### src/rtl/pcm_tdm_encode_sched_if.sv
// Bundle between the TDM frame scheduler and its surroundings (sample sources,
// shared lin->log compressor, FSK modulator).
//   frame_start : 1-cycle strobe requesting a frame
//   ch_valid    : per-channel sample available
//   ch_sample   : channel k sample at [13k+12:13k], sign-magnitude
//   ch_ready    : 1-cycle fetch strobe per channel
//   enc_lin     : sample presented to the compressor
//   enc_log     : compressor output code
//   tx_bit      : serial data, tx_bit_en marks the first clock of each bit
//   tx_sync     : high throughout the sync byte
//   busy, ovf   : frame in progress / rejected frame_start
// master = the environment, slave = the scheduler.
interface pcm_tdm_encode_sched_if #(
  parameter int unsigned NCH = 4
);
  logic               frame_start;
  logic [NCH-1:0]     ch_valid;
  logic [13*NCH-1:0]  ch_sample;
  logic [NCH-1:0]     ch_ready;
  logic [12:0]        enc_lin;
  logic [7:0]         enc_log;
  logic               tx_bit;
  logic               tx_bit_en;
  logic               tx_sync;
  logic               busy;
  logic               ovf;

  modport master (
    output frame_start, ch_valid, ch_sample, enc_log,
    input  ch_ready, enc_lin, tx_bit, tx_bit_en, tx_sync, busy, ovf
  );

  modport slave (
    input  frame_start, ch_valid, ch_sample, enc_log,
    output ch_ready, enc_lin, tx_bit, tx_bit_en, tx_sync, busy, ovf
  );
endinterface

### src/rtl/pcm_tdm_encode_sched.sv
// Frame scheduler for the shared PCM lin->log compressor in the FSK transmit path.
// A frame is a sync byte followed by NCH slot bytes, sent MSB-first at one bit
// per BIT_DIV clocks. The sample for slot j is fetched at the start of byte j
// (one byte ahead), pushed to the compressor, and its code captured ENC_LAT
// clocks later so it is ready when slot j begins.
// Ports: clk, rst (synchronous, active-high), io (slave side of the bundle).
module pcm_tdm_encode_sched #(
  parameter int unsigned NCH       = 4,
  parameter int unsigned BIT_DIV   = 8,
  parameter int unsigned ENC_LAT   = 1,
  parameter logic [7:0]  SYNC_WORD = 8'h9B,
  parameter logic [7:0]  IDLE_CODE = 8'hD5
) (
  input  logic                  clk,
  input  logic                  rst,
  pcm_tdm_encode_sched_if.slave io
);

  localparam int unsigned SMP_W  = 13;
  localparam int unsigned CODE_W = 8;
  localparam int unsigned DIV_W  = (BIT_DIV > 1) ? $clog2(BIT_DIV) : 1;
  localparam int unsigned SLOT_W = (NCH > 1) ? $clog2(NCH) : 1;
  localparam int unsigned LAT_W  = (ENC_LAT > 0) ? $clog2(ENC_LAT + 1) : 1;

  typedef enum logic [1:0] {IDLE, SYNC, SLOT} state_t;

  state_t              state_q, state_d;
  logic [DIV_W-1:0]    div_q, div_d;
  logic [2:0]          bit_q, bit_d;
  logic [SLOT_W-1:0]   slot_q, slot_d;
  logic [CODE_W-1:0]   shift_q, shift_d;
  logic [CODE_W-1:0]   code_q, code_d;
  logic [SMP_W-1:0]    enc_lin_q, enc_lin_d;
  logic                cap_pend_q, cap_pend_d;
  logic [LAT_W-1:0]    cap_cnt_q, cap_cnt_d;
  logic [NCH-1:0]      ch_ready_q, ch_ready_d;
  logic                tx_bit_en_q, tx_bit_en_d;
  logic                tx_sync_q, tx_sync_d;
  logic                busy_q, busy_d;
  logic                ovf_q, ovf_d;

  logic last_div, last_bit, last_slot, terminal, start;

  assign last_div  = (div_q == DIV_W'(BIT_DIV - 1));
  assign last_bit  = (bit_q == 3'd7);
  assign last_slot = (slot_q == SLOT_W'(NCH - 1));
  // Last clock of the last bit of the final slot: the only point a new frame may chain on.
  assign terminal  = (state_q == SLOT) && last_slot && last_bit && last_div;

  // One-hot fetch strobe for byte index idx; nothing for the final slot's byte.
  function automatic logic [NCH-1:0] ready_for(input int unsigned idx);
    logic [NCH-1:0] r;
    r = '0;
    for (int unsigned k = 0; k < NCH; k++) begin
      if (k == idx) r[k] = 1'b1;
    end
    return r;
  endfunction

  // Next-state, datapath and output decode.
  always_comb begin
    state_d     = state_q;
    div_d       = div_q;
    bit_d       = bit_q;
    slot_d      = slot_q;
    shift_d     = shift_q;
    code_d      = code_q;
    enc_lin_d   = enc_lin_q;
    cap_pend_d  = cap_pend_q;
    cap_cnt_d   = cap_cnt_q;
    ch_ready_d  = '0;
    tx_bit_en_d = 1'b0;
    ovf_d       = 1'b0;
    start       = 1'b0;

    // Compressor code capture, ENC_LAT clocks after enc_lin changed.
    if (cap_pend_q) begin
      if (cap_cnt_q == '0) begin
        code_d     = io.enc_log;
        cap_pend_d = 1'b0;
      end else begin
        cap_cnt_d = cap_cnt_q - LAT_W'(1);
      end
    end

    // Fetch: ch_valid is only looked at on the strobe clock.
    for (int unsigned k = 0; k < NCH; k++) begin
      if (ch_ready_q[k]) begin
        if (io.ch_valid[k]) begin
          enc_lin_d  = io.ch_sample[SMP_W*k +: SMP_W];
          cap_pend_d = 1'b1;
          cap_cnt_d  = LAT_W'(ENC_LAT);
        end else begin
          code_d     = IDLE_CODE;
          cap_pend_d = 1'b0;
        end
      end
    end

    case (state_q)
      IDLE: begin
        shift_d = '0;
        if (io.frame_start) start = 1'b1;
      end
      SYNC, SLOT: begin
        if (io.frame_start && !terminal) ovf_d = 1'b1;
        if (!last_div) begin
          div_d = div_q + DIV_W'(1);
        end else begin
          div_d       = '0;
          tx_bit_en_d = 1'b1;
          if (!last_bit) begin
            bit_d   = bit_q + 3'd1;
            shift_d = {shift_q[CODE_W-2:0], 1'b0};
          end else begin
            bit_d = '0;
            if (state_q == SYNC) begin
              state_d    = SLOT;
              slot_d     = '0;
              shift_d    = code_q;
              ch_ready_d = ready_for(32'd1);
            end else if (!last_slot) begin
              slot_d     = slot_q + SLOT_W'(1);
              shift_d    = code_q;
              ch_ready_d = ready_for(32'(slot_q) + 32'd2);
            end else if (io.frame_start) begin
              start = 1'b1;
            end else begin
              state_d     = IDLE;
              shift_d     = '0;
              tx_bit_en_d = 1'b0;
            end
          end
        end
      end
      default: state_d = IDLE;
    endcase

    if (start) begin
      state_d     = SYNC;
      div_d       = '0;
      bit_d       = '0;
      slot_d      = '0;
      shift_d     = SYNC_WORD;
      tx_bit_en_d = 1'b1;
      ch_ready_d  = ready_for(32'd0);
    end

    tx_sync_d = (state_d == SYNC);
    busy_d    = (state_d != IDLE);
  end

  // State and registered outputs.
  always_ff @(posedge clk) begin
    if (rst) begin
      state_q     <= IDLE;
      div_q       <= '0;
      bit_q       <= '0;
      slot_q      <= '0;
      shift_q     <= '0;
      code_q      <= '0;
      enc_lin_q   <= '0;
      cap_pend_q  <= 1'b0;
      cap_cnt_q   <= '0;
      ch_ready_q  <= '0;
      tx_bit_en_q <= 1'b0;
      tx_sync_q   <= 1'b0;
      busy_q      <= 1'b0;
      ovf_q       <= 1'b0;
    end else begin
      state_q     <= state_d;
      div_q       <= div_d;
      bit_q       <= bit_d;
      slot_q      <= slot_d;
      shift_q     <= shift_d;
      code_q      <= code_d;
      enc_lin_q   <= enc_lin_d;
      cap_pend_q  <= cap_pend_d;
      cap_cnt_q   <= cap_cnt_d;
      ch_ready_q  <= ch_ready_d;
      tx_bit_en_q <= tx_bit_en_d;
      tx_sync_q   <= tx_sync_d;
      busy_q      <= busy_d;
      ovf_q       <= ovf_d;
    end
  end

  assign io.ch_ready  = ch_ready_q;
  assign io.enc_lin   = enc_lin_q;
  assign io.tx_bit    = shift_q[CODE_W-1];
  assign io.tx_bit_en = tx_bit_en_q;
  assign io.tx_sync   = tx_sync_q;
  assign io.busy      = busy_q;
  assign io.ovf       = ovf_q;

endmodule

### src/flat_wrapper.sv
// flat-port wrapper written by rule: the top's interface ports become plain ports
module pcm_tdm_encode_sched_flat 
#(
  parameter int unsigned NCH       = 4,
  parameter int unsigned BIT_DIV   = 8,
  parameter int unsigned ENC_LAT   = 1,
  parameter logic [7:0]  SYNC_WORD = 8'h9B,
  parameter logic [7:0]  IDLE_CODE = 8'hD5
)
  (clk, rst, io_frame_start, io_ch_valid, io_ch_sample, io_enc_log, io_ch_ready, io_enc_lin, io_tx_bit, io_tx_bit_en, io_tx_sync, io_busy, io_ovf);
  pcm_tdm_encode_sched_if #(.NCH(NCH)) io_i ();
  input  logic clk;
  input  logic rst;
  input wire logic [$bits(io_i.frame_start)-1:0] io_frame_start;
  input wire logic [$bits(io_i.ch_valid)-1:0] io_ch_valid;
  input wire logic [$bits(io_i.ch_sample)-1:0] io_ch_sample;
  input wire logic [$bits(io_i.enc_log)-1:0] io_enc_log;
  output wire logic [$bits(io_i.ch_ready)-1:0] io_ch_ready;
  output wire logic [$bits(io_i.enc_lin)-1:0] io_enc_lin;
  output wire logic [$bits(io_i.tx_bit)-1:0] io_tx_bit;
  output wire logic [$bits(io_i.tx_bit_en)-1:0] io_tx_bit_en;
  output wire logic [$bits(io_i.tx_sync)-1:0] io_tx_sync;
  output wire logic [$bits(io_i.busy)-1:0] io_busy;
  output wire logic [$bits(io_i.ovf)-1:0] io_ovf;
  assign io_i.frame_start = io_frame_start;
  assign io_i.ch_valid = io_ch_valid;
  assign io_i.ch_sample = io_ch_sample;
  assign io_i.enc_log = io_enc_log;
  assign io_ch_ready = io_i.ch_ready;
  assign io_enc_lin = io_i.enc_lin;
  assign io_tx_bit = io_i.tx_bit;
  assign io_tx_bit_en = io_i.tx_bit_en;
  assign io_tx_sync = io_i.tx_sync;
  assign io_busy = io_i.busy;
  assign io_ovf = io_i.ovf;
  pcm_tdm_encode_sched #(.NCH(NCH), .BIT_DIV(BIT_DIV), .ENC_LAT(ENC_LAT), .SYNC_WORD(SYNC_WORD), .IDLE_CODE(IDLE_CODE)) u_core (.clk(clk), .rst(rst), .io(io_i));
endmodule
### config.mk
export PLATFORM = ihp-sg13g2
export DESIGN_NAME = pcm_tdm_encode_sched_flat
export DESIGN_NICKNAME = d
export VERILOG_FILES = /design/src/rtl/pcm_tdm_encode_sched_if.sv /design/src/rtl/pcm_tdm_encode_sched.sv /design/src/flat_wrapper.sv
export SDC_FILE = /design/constraint.sdc
export NUM_CORES = 1
export LEC_CHECK = 0
export BUFFER_PORTS_ARGS = -buffer_cell sg13g2_buf_4
export CAP_MARGIN = 20
export CORE_ASPECT_RATIO = 1.75
export CORE_MARGIN = 20
export CORE_UTILIZATION = 48
export CTS_BUF_LIST = sg13g2_buf_16
export CTS_CLUSTER_DIAMETER = 80
export DETAILED_ROUTE_END_ITERATION = 7
export HOLD_SLACK_MARGIN = 0.15
export PLACE_DENSITY = 0.85
export SLEW_MARGIN = 10
export SYNTH_ARGS = -nofsm -noshare
export SYNTH_HDL_FRONTEND = slang
export SYNTH_SLANG_ARGS = --single-unit
### constraint.sdc
create_clock -name clk -period 1 [get_ports clk]
set_input_delay 0.25 -clock clk [delete_from_list [all_inputs] [get_ports clk]]
set_output_delay 0.25 -clock clk [all_outputs]
set_load 0.005 [all_outputs]
=== After elaboration in Yosys (flattened, before gate mapping) ===
Cells that the tools add are included.

* Register bits: 49
* Output and inout bits: 22
* ROM bits: 0
* Bits in writable memories: 0
* Memories kept: 0
* Input port bits: 67
* Bits in latches: 0
* Word-level logic and storage cells: 137

* Shift-type cells: 0
* Multipliers: 0
* Reductions and logical operators: 19
* Add/subtract/negate cells: 5
* Muxes and demuxes: 79
* Magnitude comparators: 0
* Divide/modulo/power cells: 0
* Bitwise gates (word level): 3
* Equal/unequal tests: 14

{| class="wikitable"
|+ Operator list
! kind !! count
|-
| $mux 8 || 16
|-
| $mux 13 || 8
|-
| $eq 2x32->1 const A || 2
|-
| $mux 1 || 40
|-
| $eq 1x32->1 const A || 1
|-
| $logic_not 32->1 || 1
|-
| $mux 2 || 10
|-
| $pmux 8 s2 || 1
|-
| $reduce_or 7->1 || 1
|-
| $add 3x1->3 const B || 2
|-
| $eq 3x3->1 const B || 2
|-
| $mux 3 || 2
|-
| $ne 6x6->1 const B || 1
|-
| $reduce_and 3->1 || 2
|-
| $reduce_or 2->1 || 3
|-
| $ne 5x5->1 const B || 1
|-
| $reduce_or 5->1 || 1
|-
| $eq 2x1->1 const B || 2
|-
| $eq 2x2->1 const B || 2
|-
| $logic_and 1x1->1 || 4
|-
| $pmux 2 s2 || 1
|-
| $reduce_and 4->1 || 1
|-
| $reduce_bool 2->1 || 2
|-
| $add 2x2->3 const B || 1
|-
| 11 further kinds || 13
|}

=== Depth between registers and ports, before layout ===
Gate-level depths: netlist (run 1).

* Word-level depth: 11
* Gate-level depth with buffers: 8
* Mapped depth without buffers: 5

=== Least setup slack after synthesis (run 1) ===
No wires, ideal clock.

* Kind: in2reg
* From: input io_ch_valid[2]
* To: register u_core.enc_lin_q[10], in the netlist u_core.io.enc_lin[10]
* Data arrival time: 0.932 ns
* Data required time: 0.872 ns
* Stages on the path: 8
* Setup slack: -0.060 ns
* Cells stage by stage: and2_1 -> buf_4 -> nor2b_2 -> buf_4 -> nand3_1 -> buf_4 -> o21ai_1 -> a21oi_1

* Cells in the longest elaborated chain, start to end: 4

{| class="wikitable"
|+ RTL lines
! item !! line !! text
|-
| start: declaration || flat_wrapper.sv:15 || <nowiki>input wire logic [$bits(io_i.ch_valid)-1:0] io_ch_valid;</nowiki>
|-
| $mux 13 (*) || pcm_tdm_encode_sched.sv:89 || <nowiki>if (io.ch_valid[k]) begin</nowiki>
|-
| $mux 13 (*) || pcm_tdm_encode_sched.sv:88 || <nowiki>if (ch_ready_q[k]) begin</nowiki>
|-
| $mux 13 || pcm_tdm_encode_sched.sv:89 ||
|-
| $mux 13 (*) || pcm_tdm_encode_sched.sv:88 ||
|-
| end signal: assignment || pcm_tdm_encode_sched.sv:177 || <nowiki>enc_lin_q <= enc_lin_d;</nowiki>
|-
| end: declaration || pcm_tdm_encode_sched.sv:33 || <nowiki>logic [SMP_W-1:0] enc_lin_q, enc_lin_d;</nowiki>
|}

Every way passes the cells marked *; elsewhere a longest branch is shown, timed or not.
A chain may end at the register's enable or synchronous reset.

=== Worst setup path after layout (run 1) ===
* From: register u_core.state_q[1]
* To: register u_core.shift_q[4]

* Cells in the longest elaborated chain, start to end: 7

{| class="wikitable"
|+ RTL lines
! item !! line !! text
|-
| start: declaration || pcm_tdm_encode_sched.sv:27 || <nowiki>state_t state_q, state_d;</nowiki>
|-
| start signal: assignment || pcm_tdm_encode_sched.sv:171 || <nowiki>state_q <= state_d;</nowiki>
|-
| $eq 2x1->1 || pcm_tdm_encode_sched.sv:100, pcm_tdm_encode_sched.sv:117 ||
|-
| $mux 1 || pcm_tdm_encode_sched.sv:117 || <nowiki>if (state_q == SYNC) begin</nowiki>
|-
| $mux 1 || pcm_tdm_encode_sched.sv:112 || <nowiki>if (!last_bit) begin</nowiki>
|-
| $mux 1 || pcm_tdm_encode_sched.sv:107 || <nowiki>if (!last_div) begin</nowiki>
|-
| $pmux 1 s2 || pcm_tdm_encode_sched.sv:100 || <nowiki>case (state_q)</nowiki>
|-
| $ne 6x6->1 (no line) (tied with other cells) || -- ||
|-
| $reduce_and 3->1 (no line) || -- ||
|-
| end signal: assignment || pcm_tdm_encode_sched.sv:175 || <nowiki>shift_q <= shift_d;</nowiki>
|-
| end: declaration || pcm_tdm_encode_sched.sv:31 || <nowiki>logic [CODE_W-1:0] shift_q, shift_d;</nowiki>
|}

Parallel ways exist; a longest one is shown, timed or not. The select of a mux whose other input is x is not followed.

==> key figures, run 1 <==
Placed design
  • DP HPWL: 9.970 mm
  • IO Port Bufs: 88
  • Dpl cells: 480
  • GP Congestion: 0.6485

STA
  • Fmax: 955.6 MHz
  • Hold Violations, Final: 0
  • Max Slew Vio Count: 0
  • Min Tclk post-route: 1.047 ns
  • Fin worst setup slack: -0.04652 ns
  • Slew @ Worst Pin: 0.2429 ns
  • RSZ-0062 raised after global routing: yes
  • Max-fanout violation count: 0
  • Post-Route Skew: 0.002050 ns
  • Slew margin rel.: 0.9031
  • Endpoints failing setup: 9
  • Crit share post-route: 1.047

Logic synthesis
  • Synth Area per Inst: 15.95 µm²
  • Synthesized instance count: 305
  • Cell Area, Synth: 4866 µm²
  • Register area share after synthesis: 0.4832
  • Synth unique cells: 30
  • Number of synthesized register bits: 48
  • Yosys warns: 1

CTS
  • CTS Buf Count: 9
  • Root Buffer: buf_16
  • Max clock buf depth: 2
  • CTS tree: built
  • Skew-Pair Late Insertion Delay: 0.16 ns
  • H-tree levels: 3
  • CTS Sinks: 48
  • Reg clk slew, reported paths: 0.02 ns
  • Hold buffer count at cts: 0

Layout
  • Cell Count, Final, Fillers Out: 497
  • Diode count: 0
  • Commonest non-fill, non-tap cell in the layout: buf_4
  • Util after Layout: 0.7645
  • Final #Nets: 566
  • Most frequent cells in the layout: buf_4 (91), tiehi (48), nor2_1 (47)
  • Area grow syn2layout: 53.13%
  • Share of layout cells above drive strength 1: 0.3159

Worst hold path
  • Depth of the worst hold-timing path: 2
  • Hold Path End: u_core.io.busy$_SDFF_PP0_
  • Hold_sp: rst
  • Hold Path Class: in -> reg

Setup path
  • Max incr delay on CP: 0.19 ns
  • Crit path max fanout: 6
  • Reg2Reg Setup Slack: -0.05 ns
  • Startpoint type of the worst setup path: flop
  • CP Data Required Time: 1.02 ns
  • Worst flop-to-flop path endpoint: u_core.shift_q[4]$_SDFFE_PP0P_
  • Setup crit end kind: flop
  • Setup CP Type: reg -> reg
  • Crit path arrival time: 1.06 ns
  • Crit path cell chain: xor2_1 > buf_2 > buf_1 > and2_1 > a22oi_1 > a221oi_1
  • Critical path's slowest cell: dfrbpq_2
  • Reg2Reg Depth: 6
  • R2r startpoint: u_core.state_q[1]$_SDFF_PP0_

Pwr
  • Worst vdd ir: 10,630 µV
  • Leak Pwr: 208.7 nW
  • Cell Pwr Density: 686.0 nW/µm²

Global routing
  • Antenna violations before repair: 0
  • Overflow after GRT: 0
  • Vias in the first global route: 2,612
  • Total GRT Usage: 0.08321
  • Largest net degree at the start of global routing: 9
  • First-pass GRT wire length: 18.34 mm

Floorplanning
  • Initial Util: 0.4993
  • Die area: 20,110 µm²
  • I/O pins: 89
  • Well-tap cell count: 0
  • Die Span X: 116.1 µm
  • FP Rows: 34
  • Die H: 173.2 µm
  • Core Area: 9747 µm²

Routing
  • Post-route ant nets: 0
  • Final Routed Wirelength: 12.40 mm
  • Total number of vias: 2,812
  • DRT iter0 DRCs: 176
  • Detailed-route wire length per cell: 24.94 µm
  • Vias per cell: 5.658
  • DR pass1 iterations: 4
  • DRC: 0

Outcome
  • Outcome: complete, but fails checks
  • Failing checks: negative setup slack

Job
  • Max cap viols: 0
[power by group]
group / internal [W] / total, W / switching [W]
registers: 0.00271 / 0.00274 / 0.0000304
logic: 0.000288 / 0.000497 / 0.000209
clock network: 0.00131 / 0.00188 / 0.000571
total: 0.00430 / 0.00511 / 0.000811
[cell usage after synthesis]
cell | number | area share
tiehi | 1 | 0.0015
nor4_1 | 11 | 0.025
buf_4 | 3 | 0.0089
and3_1 | 1 | 0.0026
buf_8 | 2 | 0.0097
a221oi_1 | 15 | 0.045
nor2b_2 | 2 | 0.0052
mux2_1 | 12 | 0.045
nand2b_1 | 6 | 0.011
buf_1 | 10 | 0.015
o21ai_1 | 16 | 0.030
nor2_2 | 1 | 0.0022
xor2_1 | 5 | 0.015
inv_1 | 11 | 0.012
and2_1 | 12 | 0.022
or4_1 | 1 | 0.0030
dfrbpq_1 | 48 | 0.48
or3_1 | 1 | 0.0026
a21o_1 | 11 | 0.029
nand2_1 | 16 | 0.024
nand3_1 | 7 | 0.013
nor2_1 | 54 | 0.081
nand4_1 | 1 | 0.0022
a21oi_1 | 18 | 0.034
buf_2 | 3 | 0.0056
nor2b_1 | 8 | 0.015
a22oi_1 | 7 | 0.016
nor3_1 | 8 | 0.015
xnor2_1 | 2 | 0.0060
or2_1 | 12 | 0.022
[repair_timing]
action | in CTS | in global routing
endpoints found under the hold margin | 0 | 0
setup buffers | 6 | 3
pin swaps | 17 | 14
resized for setup | 13 | 29
setup endpoints to repair | 18 | 34
[registers in the layout, indices dropped and copies added (netlist names), 2 cells and up]
name                flops
u_core.bit_q            3
u_core.io.enc_lin      13
u_core.state_q          2
u_core.code_q           8
u_core.slot_q           2
u_core.shift_q          8
u_core.io.ch_ready      4
u_core.div_q            3
[through the flow]
step,power (W),setup slack (ns),hold slack (ns),setup TNS [ns],cell area (µm²)
floorplan,0.002938,-0.05069,0.2821,-0.4147,5216
global placement,0.003200,-0.02682,0.2937,-0.2638,6788
detailed placement,0.003212,-0.08127,0.3040,-1.253,6788
CTS,0.005113,-0.04049,0.2303,-0.2066,7305
global route,0.005239,-0.09296,0.2422,-1.146,7452
finish,0.005112,-0.04652,0.2389,-0.2259,7452
[final cells by class]
class,instances,area (µm²)
Sequential cell,48,2361
Inverter,11,59.88
Fill cell,399,2295
Clock buffer,9,408.2
Multi-Input combinational cell,227,2400
Timing Repair Buffer,154,1874
Tie cell,48,348.4
[routing by layer]
metal	track usage	wire length, µm	vias to the layer above
Metal3	0.1035	4660	110
Metal5	0	7	-
Metal4	0.003048	652	2
Metal2	0.2453	7074	1253
Metal1	-	-	1447
[worst max-delay path, delay by kind of cell, from the launching register on]
family	cells	cell delay [ns]
AND/OR/NAND/NOR	1	0.09
buffers and inverters	2	0.25
XOR/XNOR	1	0.18
AO/OA/AOI/OAI	2	0.19
flip-flops	1	0.19
[logic make-up after synthesis]
group	synth area share
other	0.001492
and+or+nand+nor	0.2457
muxes	0.04475
DFF	0.4832
AOI/OAI and AO/OA	0.1525
buffers and inverters	0.05146
xor gates and xnor gates	0.02088
[worst max path at each step]
stage                                       from  depth (start not counted)                               end  slack (ns)
floorplan                         io_ch_valid[2]                          8  u_core.io.enc_lin[10]$_SDFF_PP0_       -0.05
global placement                  io_ch_valid[2]                          6  u_core.io.enc_lin[12]$_SDFF_PP0_       -0.03
detailed placement                io_ch_valid[2]                          7   u_core.io.enc_lin[9]$_SDFF_PP0_       -0.08
CTS                 u_core.state_q[1]$_SDFF_PP0_                          5    u_core.shift_q[3]$_SDFFE_PP0P_       -0.04
global route        u_core.state_q[1]$_SDFF_PP0_                          6    u_core.shift_q[4]$_SDFFE_PP0P_       -0.09
finish              u_core.state_q[1]$_SDFF_PP0_                          6    u_core.shift_q[4]$_SDFFE_PP0P_       -0.05
Power figures use the tool's default switching activity.
==> run 2, diff against run 1 <==
--- a/config.mk
+++ b/config.mk
@@ -9,12 +9,12 @@
 export CAP_MARGIN = 20
 export CORE_ASPECT_RATIO = 1.75
 export CORE_MARGIN = 20
-export CORE_UTILIZATION = 48
+export CORE_UTILIZATION = 50
 export CTS_BUF_LIST = sg13g2_buf_16
 export CTS_CLUSTER_DIAMETER = 80
 export DETAILED_ROUTE_END_ITERATION = 7
 export HOLD_SLACK_MARGIN = 0.15
-export PLACE_DENSITY = 0.85
+export PLACE_DENSITY = 0.84
 export SLEW_MARGIN = 10
 export SYNTH_ARGS = -nofsm -noshare
 export SYNTH_HDL_FRONTEND = slang
==> constraint.sdc (replaced) <==
create_clock -name clk -period 1.17 [get_ports clk]
set_input_delay 0.2925 -clock clk [delete_from_list [all_inputs] [get_ports clk]]
set_output_delay 0.2925 -clock clk [all_outputs]
set_load 0.005 [all_outputs]
==> run 2 against run 1 <==
  * The flow now finishes without violations
  * Sequential share of layout area is 1.4 points higher
  * Clock power is 15% lower
  * Routed wire length is 2.5% lower
  * Design area is 4.6% lower
  * Sequential power is 15% lower
  * Clock skew is 0.00068 ns higher
  * Register-to-register slack better by 0.09 ns
  * Critical path depth stayed put
  * Final cell count is 3.8% lower
  * Critical endpoint unchanged
  * Largest cell class is now flip-flops and latches
==> key figures, run 2 (same netlist as run 1, synthesis figures left out) <==
Pwr
  • Worst vdd ir: 8710 µV (was 10,630 µV)
  • Cell Pwr Density: 608.0 nW/µm² (was 686.0 nW/µm²)
  • Leak Pwr: 187.6 nW (was 208.7 nW)

CTS
  • H-tree levels: 3 (unchanged)
  • CTS tree: built (unchanged)
  • Skew-Pair Late Insertion Delay: 0.16 ns (about the same)
  • CTS Sinks: 48 (unchanged)
  • Root Buffer: buf_16 (unchanged)
  • CTS Buf Count: 9 (unchanged)
  • Hold buffer count at cts: 0 (unchanged)
  • Reg clk slew, reported paths: 0.02 ns (about the same)
  • Max clock buf depth: 2 (unchanged)

Setup path
  • Setup crit end kind: flop (unchanged)
  • Crit path arrival time: 1.14 ns (was 1.06 ns)
  • Reg2Reg Depth: 6 (unchanged)
  • Setup CP Type: reg -> reg (unchanged)
  • R2r startpoint: u_core.state_q[1]$_SDFF_PP0_ (unchanged)
  • Crit path max fanout: 6 (unchanged)
  • Startpoint type of the worst setup path: flop (unchanged)
  • Worst flop-to-flop path endpoint: u_core.shift_q[4]$_SDFFE_PP0P_ (unchanged)
  • Reg2Reg Setup Slack: 0.05 ns (was -0.05 ns)
  • CP Data Required Time: 1.19 ns (was 1.02 ns)

Floorplanning
  • Initial Util: 0.5243 (was 0.4993)
  • Die Span X: 114.6 µm (was 116.1 µm)
  • I/O pins: 89 (unchanged)
  • Die area: 19,540 µm² (was 20,110 µm²)
  • Core Area: 9281 µm² (was 9747 µm²)
  • Die H: 170.5 µm (was 173.2 µm)
  • FP Rows: 33 (was 34)
  • Well-tap cell count: 0 (unchanged)

Routing
  • DRC: 0 (unchanged)
  • Total number of vias: 2,718 (was 2,812)
  • Vias per cell: 5.686 (was 5.658)
  • DR pass1 iterations: 4 (unchanged)
  • DRT iter0 DRCs: 234 (was 176)
  • Detailed-route wire length per cell: 25.28 µm (was 24.94 µm)
  • Post-route ant nets: 0 (unchanged)
  • Final Routed Wirelength: 12.08 mm (was 12.40 mm)

Worst hold path
  • Hold_sp: rst (unchanged)
  • Hold Path End: u_core.state_q[1]$_SDFF_PP0_ (was u_core.io.busy$_SDFF_PP0_)
  • Hold Path Class: in -> reg (unchanged)
  • Depth of the worst hold-timing path: 2 (unchanged)

Layout
  • Final #Nets: 547 (was 566)
  • Share of layout cells above drive strength 1: 0.2448 (was 0.3159)
  • Commonest non-fill, non-tap cell in the layout: buf_4 (unchanged)
  • Most frequent cells in the layout: buf_4 (88), nor2_1 (53), dfrbpq_1 (48), tiehi (48), buf_1 (35) (was buf_4 (91), tiehi (48), nor2_1 (47))
  • Cell Count, Final, Fillers Out: 478 (was 497)
  • Max reg flops: 13 (unchanged)
  • Final Instance Area: 7111 µm² (was 7452 µm²)
  • Diode count: 0 (unchanged)
  • Area grow syn2layout: 46.12% (was 53.13%)
  • Util after Layout: 0.7662 (was 0.7645)

STA
  • Max Slew Vio Count: 0 (unchanged)
  • Fmax: 890.0 MHz (was 955.6 MHz)
  • Min Tclk post-route: 1.124 ns (was 1.047 ns)
  • Crit share post-route: 0.9603 (was 1.047)
  • Hold Violations, Final: 0 (unchanged)
  • Post-Route Skew: 0.002732 ns (was 0.002050 ns)
  • Slew @ Worst Pin: 0.2557 ns (was 0.2429 ns)
  • Endpoints failing setup: 0 (was 9)
  • Slew margin rel.: 0.8980 (was 0.9031)
  • Max-fanout violation count: 0 (unchanged)

Placed design
  • DP HPWL: 9.982 mm (was 9.970 mm)
  • Placed Area: 6646 µm² (was 6788 µm²)
  • Dpl cells: 464 (was 480)
  • GP Congestion: 0.4690 (was 0.6485)
  • IO Port Bufs: 88 (unchanged)

Global routing
  • First-pass GRT wire length: 18.16 mm (was 18.34 mm)
  • Total GRT Usage: 0.08613 (was 0.08321)
  • Antenna violations before repair: 0 (unchanged)
  • Overflow after GRT: 0 (unchanged)
  • Vias in the first global route: 2,601 (was 2,612)
  • Largest net degree at the start of global routing: 9 (unchanged)

Job
  • Max cap viols: 0 (unchanged)

Outcome
  • Outcome: finished, final reports clean (was complete, but fails checks)
==> run 2: worst max-delay path by stage <==
stage                                 startpoint                                to  slack [ns]  cells past startpoint
floorplan                         io_ch_valid[2]  u_core.io.enc_lin[10]$_SDFF_PP0_        0.07                      8
global placement                  io_ch_valid[2]  u_core.io.enc_lin[11]$_SDFF_PP0_        0.08                      6
detailed placement                io_ch_valid[2]  u_core.io.enc_lin[11]$_SDFF_PP0_        0.02                      6
CTS                 u_core.state_q[1]$_SDFF_PP0_    u_core.shift_q[5]$_SDFFE_PP0P_        0.01                      6
global route        u_core.state_q[0]$_SDFF_PP0_    u_core.shift_q[7]$_SDFFE_PP0P_      -0.007                      6
finish              u_core.state_q[1]$_SDFF_PP0_    u_core.shift_q[4]$_SDFFE_PP0P_        0.05                      6
==> run 2: worst max-delay path: stages (launching register included) <==
cell and delay (ns):
dfrbpq_1 0.20, xor2_1 0.15, buf_2 0.12, buf_1 0.13, and2_2 0.16, a22oi_1 0.09, a221oi_1 0.14
==> run 2: stage by stage <==
| step | setup WS, ns | hold slack, ns | total power [W] | TNS, ns |
|---|---|---|---|---|
| floorplan | 0.06748 | 0.2821 | 0.002511 | 0 |
| global placement | 0.07814 | 0.2924 | 0.002726 | 0 |
| detailed placement | 0.01501 | 0.2948 | 0.002736 | 0 |
| CTS | 0.01473 | 0.2632 | 0.004338 | 0 |
| global route | -0.007472 | 0.2719 | 0.004446 | -0.01178 |
| finish | 0.04640 | 0.2749 | 0.004323 | 0 |
==> run 2: layout make-up <==
cell class	instances	area, µm²
fillers	425	2170
inverters	11	59.88
clock buffers	9	408.2
repair buffers	135	1669
multi-input cells	227	2273
tie cells	48	348.4
flip-flops and latches	48	2351
==> run 2: what timing repair did <==
action                                  in CTS  in global routing
gates resized for setup                      0                  6
setup buffers                                0                  5
endpoints found under the setup margin       0                 15
==> run 2: per-layer routing <==
layer | up-vias | global-route usage | wire length [µm]
Metal1 | 1405 | - | -
Metal2 | 1196 | 0.2467 | 6710
Metal3 | 117 | 0.1055 | 4473
Metal4 | 0 | 0.008464 | 898
Metal5 | - | 0 | 0
==> run 2: where the power goes <==
| group | internal, W | switching (W) |
|---|---|---|
| logic | 0.000226 | 0.000167 |
| registers | 0.00231 | 0.0000267 |
| clock network | 0.00112 | 0.000474 |
| total | 0.00366 | 0.000668 |
==> run 3, diff against run 2 <==
--- a/config.mk
+++ b/config.mk
@@ -5,10 +5,9 @@
 export SDC_FILE = /design/constraint.sdc
 export NUM_CORES = 1
 export LEC_CHECK = 0
+export ABC_AREA = 1
 export BUFFER_PORTS_ARGS = -buffer_cell sg13g2_buf_4
-export CAP_MARGIN = 20
 export CORE_ASPECT_RATIO = 1.75
-export CORE_MARGIN = 20
 export CORE_UTILIZATION = 50
 export CTS_BUF_LIST = sg13g2_buf_16
 export CTS_CLUSTER_DIAMETER = 80
==> run 3 against run 2 <==
  * Clock skew about the same
  * Synthesized cell count up 21%
  * Fmax up 6.0%
  * First-iteration DRC count up 19%
  * Critical path type unchanged
  * Final cell count up 13%
  * Non-clock buffer count down 7
  * Sequential cell count unchanged
  * Routed wire length up 0.24%
  * Sequential share of layout area down 1.0 points
  * Largest cell class is now multi-input gates
  * Setup slack better by 0.064 ns
==> key figures, run 3 <==
Outcome
  • Outcome: finished, final reports clean (unchanged)

STA
  • Fmax: 943.8 MHz (was 890.0 MHz)
  • RSZ-0062 raised after global routing: yes
  • Slew @ Worst Pin: 0.2491 ns (was 0.2557 ns)
  • Slew margin rel.: 0.9006 (was 0.8980)
  • Post-Route Skew: 0.002943 ns (was 0.002732 ns)
  • Min Tclk post-route: 1.060 ns (was 1.124 ns)
  • Endpoints failing setup: 0 (unchanged)
  • Max Slew Vio Count: 0 (unchanged)
  • Hold Violations, Final: 0 (unchanged)
  • Crit share post-route: 0.9056 (was 0.9603)
  • Max-fanout violation count: 0 (unchanged)
  • Hold Worst Slack: 0.2915 ns (was 0.2749 ns)
  • Setup_tns: 0 ns (unchanged)

Global routing
  • Antenna violations before repair: 0 (unchanged)
  • First-pass GRT wire length: 19.11 mm (was 18.16 mm)
  • Largest net degree at the start of global routing: 9 (unchanged)
  • Total GRT Usage: 0.09394 (was 0.08613)
  • Overflow after GRT: 0 (unchanged)
  • Vias in the first global route: 2,797 (was 2,601)

Routing
  • Final Routed Wirelength: 12.11 mm (was 12.08 mm)
  • Detailed-route wire length per cell: 22.35 µm (was 25.28 µm)
  • Total number of vias: 2,976 (was 2,718)
  • DR pass1 iterations: 4 (unchanged)
  • Post-route ant nets: 0 (unchanged)
  • DRT iter0 DRCs: 279 (was 234)
  • DRC: 0 (unchanged)
  • Vias per cell: 5.491 (was 5.686)

Layout
  • Cell Count, Final, Fillers Out: 542 (was 478)
  • Diode count: 0 (unchanged)
  • Final #Nets: 611 (was 547)
  • Commonest non-fill, non-tap cell in the layout: buf_4 (unchanged)
  • Max reg flops: 13 (unchanged)
  • Area grow syn2layout: 46.93% (was 46.12%)
  • Util after Layout: 0.7632 (was 0.7662)
  • Share of layout cells above drive strength 1: 0.2269 (was 0.2448)
  • Most frequent cells in the layout: buf_4 (88), nand2_1 (72), tiehi (48) (was buf_4 (88), nor2_1 (53), dfrbpq_1 (48), tiehi (48), buf_1 (35))

CTS
  • CTS Buf Count: 9 (unchanged)
  • CTS tree: built (unchanged)
  • CTS Sinks: 48 (unchanged)
  • H-tree levels: 3 (unchanged)
  • Root Buffer: buf_16 (unchanged)
  • Reg clk slew, reported paths: 0.02 ns (about the same)
  • Skew-Pair Late Insertion Delay: 0.16 ns (about the same)
  • Max clock buf depth: 2 (unchanged)

Placed design
  • IO Port Bufs: 88 (unchanged)
  • GP Congestion: 0.5163 (was 0.4690)
  • Dpl cells: 530 (was 464)
  • DP HPWL: 10.17 mm (was 9.982 mm)

Floorplanning
  • Initial Util: 0.5194 (was 0.5243)
  • Well-tap cell count: 0 (unchanged)
  • FP Rows: 34 (was 33)
  • Core Area: 9624 µm² (was 9281 µm²)
  • Die area: 18,500 µm² (was 19,540 µm²)
  • Die Span X: 110.6 µm (was 114.6 µm)
  • I/O pins: 89 (unchanged)
  • Die H: 167.3 µm (was 170.5 µm)

Logic synthesis
  • Main area contributors after synthesis: dfrbpq_1 (47%), nand2_1 (11%), a21oi_1 (7.3%) (was dfrbpq_1 (48%), nor2_1 (8.1%), a221oi_1 (4.5%))
  • Register area share after synthesis: 0.4704 (was 0.4832)
  • Synth unique cells: 23 (was 30)
  • Yosys warns: 1 (unchanged)
  • Most numerous cell in the Yosys netlist: nand2_1 (was nor2_1)
  • Number of synthesized register bits: 48 (unchanged)
  • Share of the synthesized area in the top cell type: 0.4704 (was 0.4832)
  • Synth cell count leaders: nand2_1 (75), dfrbpq_1 (48), a21oi_1 (40) (was nor2_1 (54), dfrbpq_1 (48), a21oi_1 (18))
  • Synthesized instance count: 368 (was 305)
  • Cell Area, Synth: 4999 µm² (was 4866 µm²)
  • Area leader, netlist: dfrbpq_1 (unchanged)
  • Synth Area per Inst: 13.58 µm² (was 15.95 µm²)
  • Ys flop type: dfrbpq_1 (unchanged)

Setup path
  • Setup crit end kind: flop (unchanged)
  • Top cell family by delay on the critical path: simple AND/OR/NAND/NOR gates (was buffers and inverters)
  • Critical path's slowest cell: dfrbpq_2 (was dfrbpq_1)
  • Crit path cell chain: inv_1 > nand2_1 > nor2_1 > nand2_1 > nand2_1 > nand2_2 > buf_1 > nand2_1 > nor2_1 > nor2_1 (was xor2_1 > buf_2 > buf_1 > and2_2 > a22oi_1 > a221oi_1)
  • Reg2Reg Setup Slack: 0.11 ns (was 0.05 ns)
  • Crit path max fanout: 6 (unchanged)
  • Max incr delay on CP: 0.21 ns (was 0.20 ns)
  • Setup CP Type: reg -> reg (unchanged)
  • Most common cell on crit path: nand2_1
  • CP Data Required Time: 1.21 ns (was 1.19 ns)
  • CP bufs+invs: 2 (unchanged)
  • Startpoint type of the worst setup path: flop (unchanged)
  • Crit path arrival time: 1.10 ns (was 1.14 ns)

Pwr
  • Worst vdd ir: 7027 µV (was 8710 µV)
  • Register share of total power: 0.542 (was 0.541)
  • Net Sw Frac: 0.1534 (was 0.1546)
  • Comb power frac: 0.091 (about the same)
  • Psw: 0.0006612 W (was 0.0006682 W)
  • Cell Pwr Density: 586.7 nW/µm² (was 608.0 nW/µm²)
  • Internal power: 0.003648 W (was 0.003655 W)
  • Clock Power Share: 0.367 (was 0.368)
  • Leak Pwr: 193.7 nW (was 187.6 nW)

Worst hold path
  • Hold Path Class: in -> reg (unchanged)

Job
  • Max cap viols: 0 (unchanged)
-- run 3: cell count changes after synthesis, sizes merged, moves of 10 or more --
cell and change:
a221oi -15, nor2 -14, a21oi +22, o21ai +15, mux2 -12, nor4 -10, nand2 +65, or2 -12
nand3 +16, inv +21
-- run 3: path summary, 6_finish.rpt --
kind	start	end	cells after the start
worst max-delay path	u_core.state_q[0]$_SDFF_PP0_	u_core.io.busy$_SDFF_PP0_	10
worst min-delay path	rst	u_core.code_q[7]$_SDFF_PP0_	2
worst max register to register	u_core.state_q[0]$_SDFF_PP0_	u_core.io.busy$_SDFF_PP0_	10
worst min register to register	u_core.code_q[1]$_SDFF_PP0_	u_core.code_q[1]$_SDFF_PP0_	2
-- run 3: cells by family (layout without fill, tap and decap cells) --
group | count (synthesis) | in the layout | share of synthesized area
compound gates | 80 | 80 | 0.1517
xor+xnor | 2 | 2 | 0.005808
buf+inv | 42 | 169 | 0.05408
flops | 48 | 48 | 0.4704
other cells | 1 | 48 | 0.001452
simple gates | 195 | 195 | 0.3165
-- run 3: power by group through the flow --
stage	combinational (W)	clock (W)	sequential [W]
3_3_place_gp	0.000372	0	0.00235
5_1_grt	0.000429	0.00166	0.00234
6_report	0.000390	0.00158	0.00234
2_1_floorplan	0.000151	0	0.00234
3_5_place_dp	0.000379	0	0.00235
4_1_cts	0.000383	0.00160	0.00234
-- run 3: cell type report --
cell class	count	area (µm²)
sequential	48	2353
timing repair buffer	128	1677
fill	459	2279
inverter	32	177.8
tie	48	348.4
clock buffer	9	408.2
multi-input combinational	277	2380
-- run 3: what timing repair did --
item | in CTS | in global routing
setup buffers | 0 | 3
setup endpoints to repair | 0 | 17
gates resized for setup | 0 | 4
hold buffers | 0 | 0
-- run 3: per-layer routing --
layer   part of all wire  vias to the layer above  track usage  wire, µm
Metal5           0.00033                        -            0         4
Metal4             0.072                        2      0.01025       876
Metal3              0.36                      144       0.1167      4360
Metal2              0.57                     1291       0.2693      6868
Metal1                 -                     1539            -         -
-- run 3: stage by stage --
| step | setup WS [ns] | power [W] | area, µm² |
|---|---|---|---|
| floorplan | 0.1101 | 0.002496 | 5340 |
| global placement | 0.06054 | 0.002721 | 6902 |
| detailed placement | -0.001777 | 0.002731 | 6902 |
| CTS | 0.04859 | 0.004324 | 7310 |
| global route | 0.0001327 | 0.004426 | 7345 |
| finish | 0.1105 | 0.004309 | 7345 |
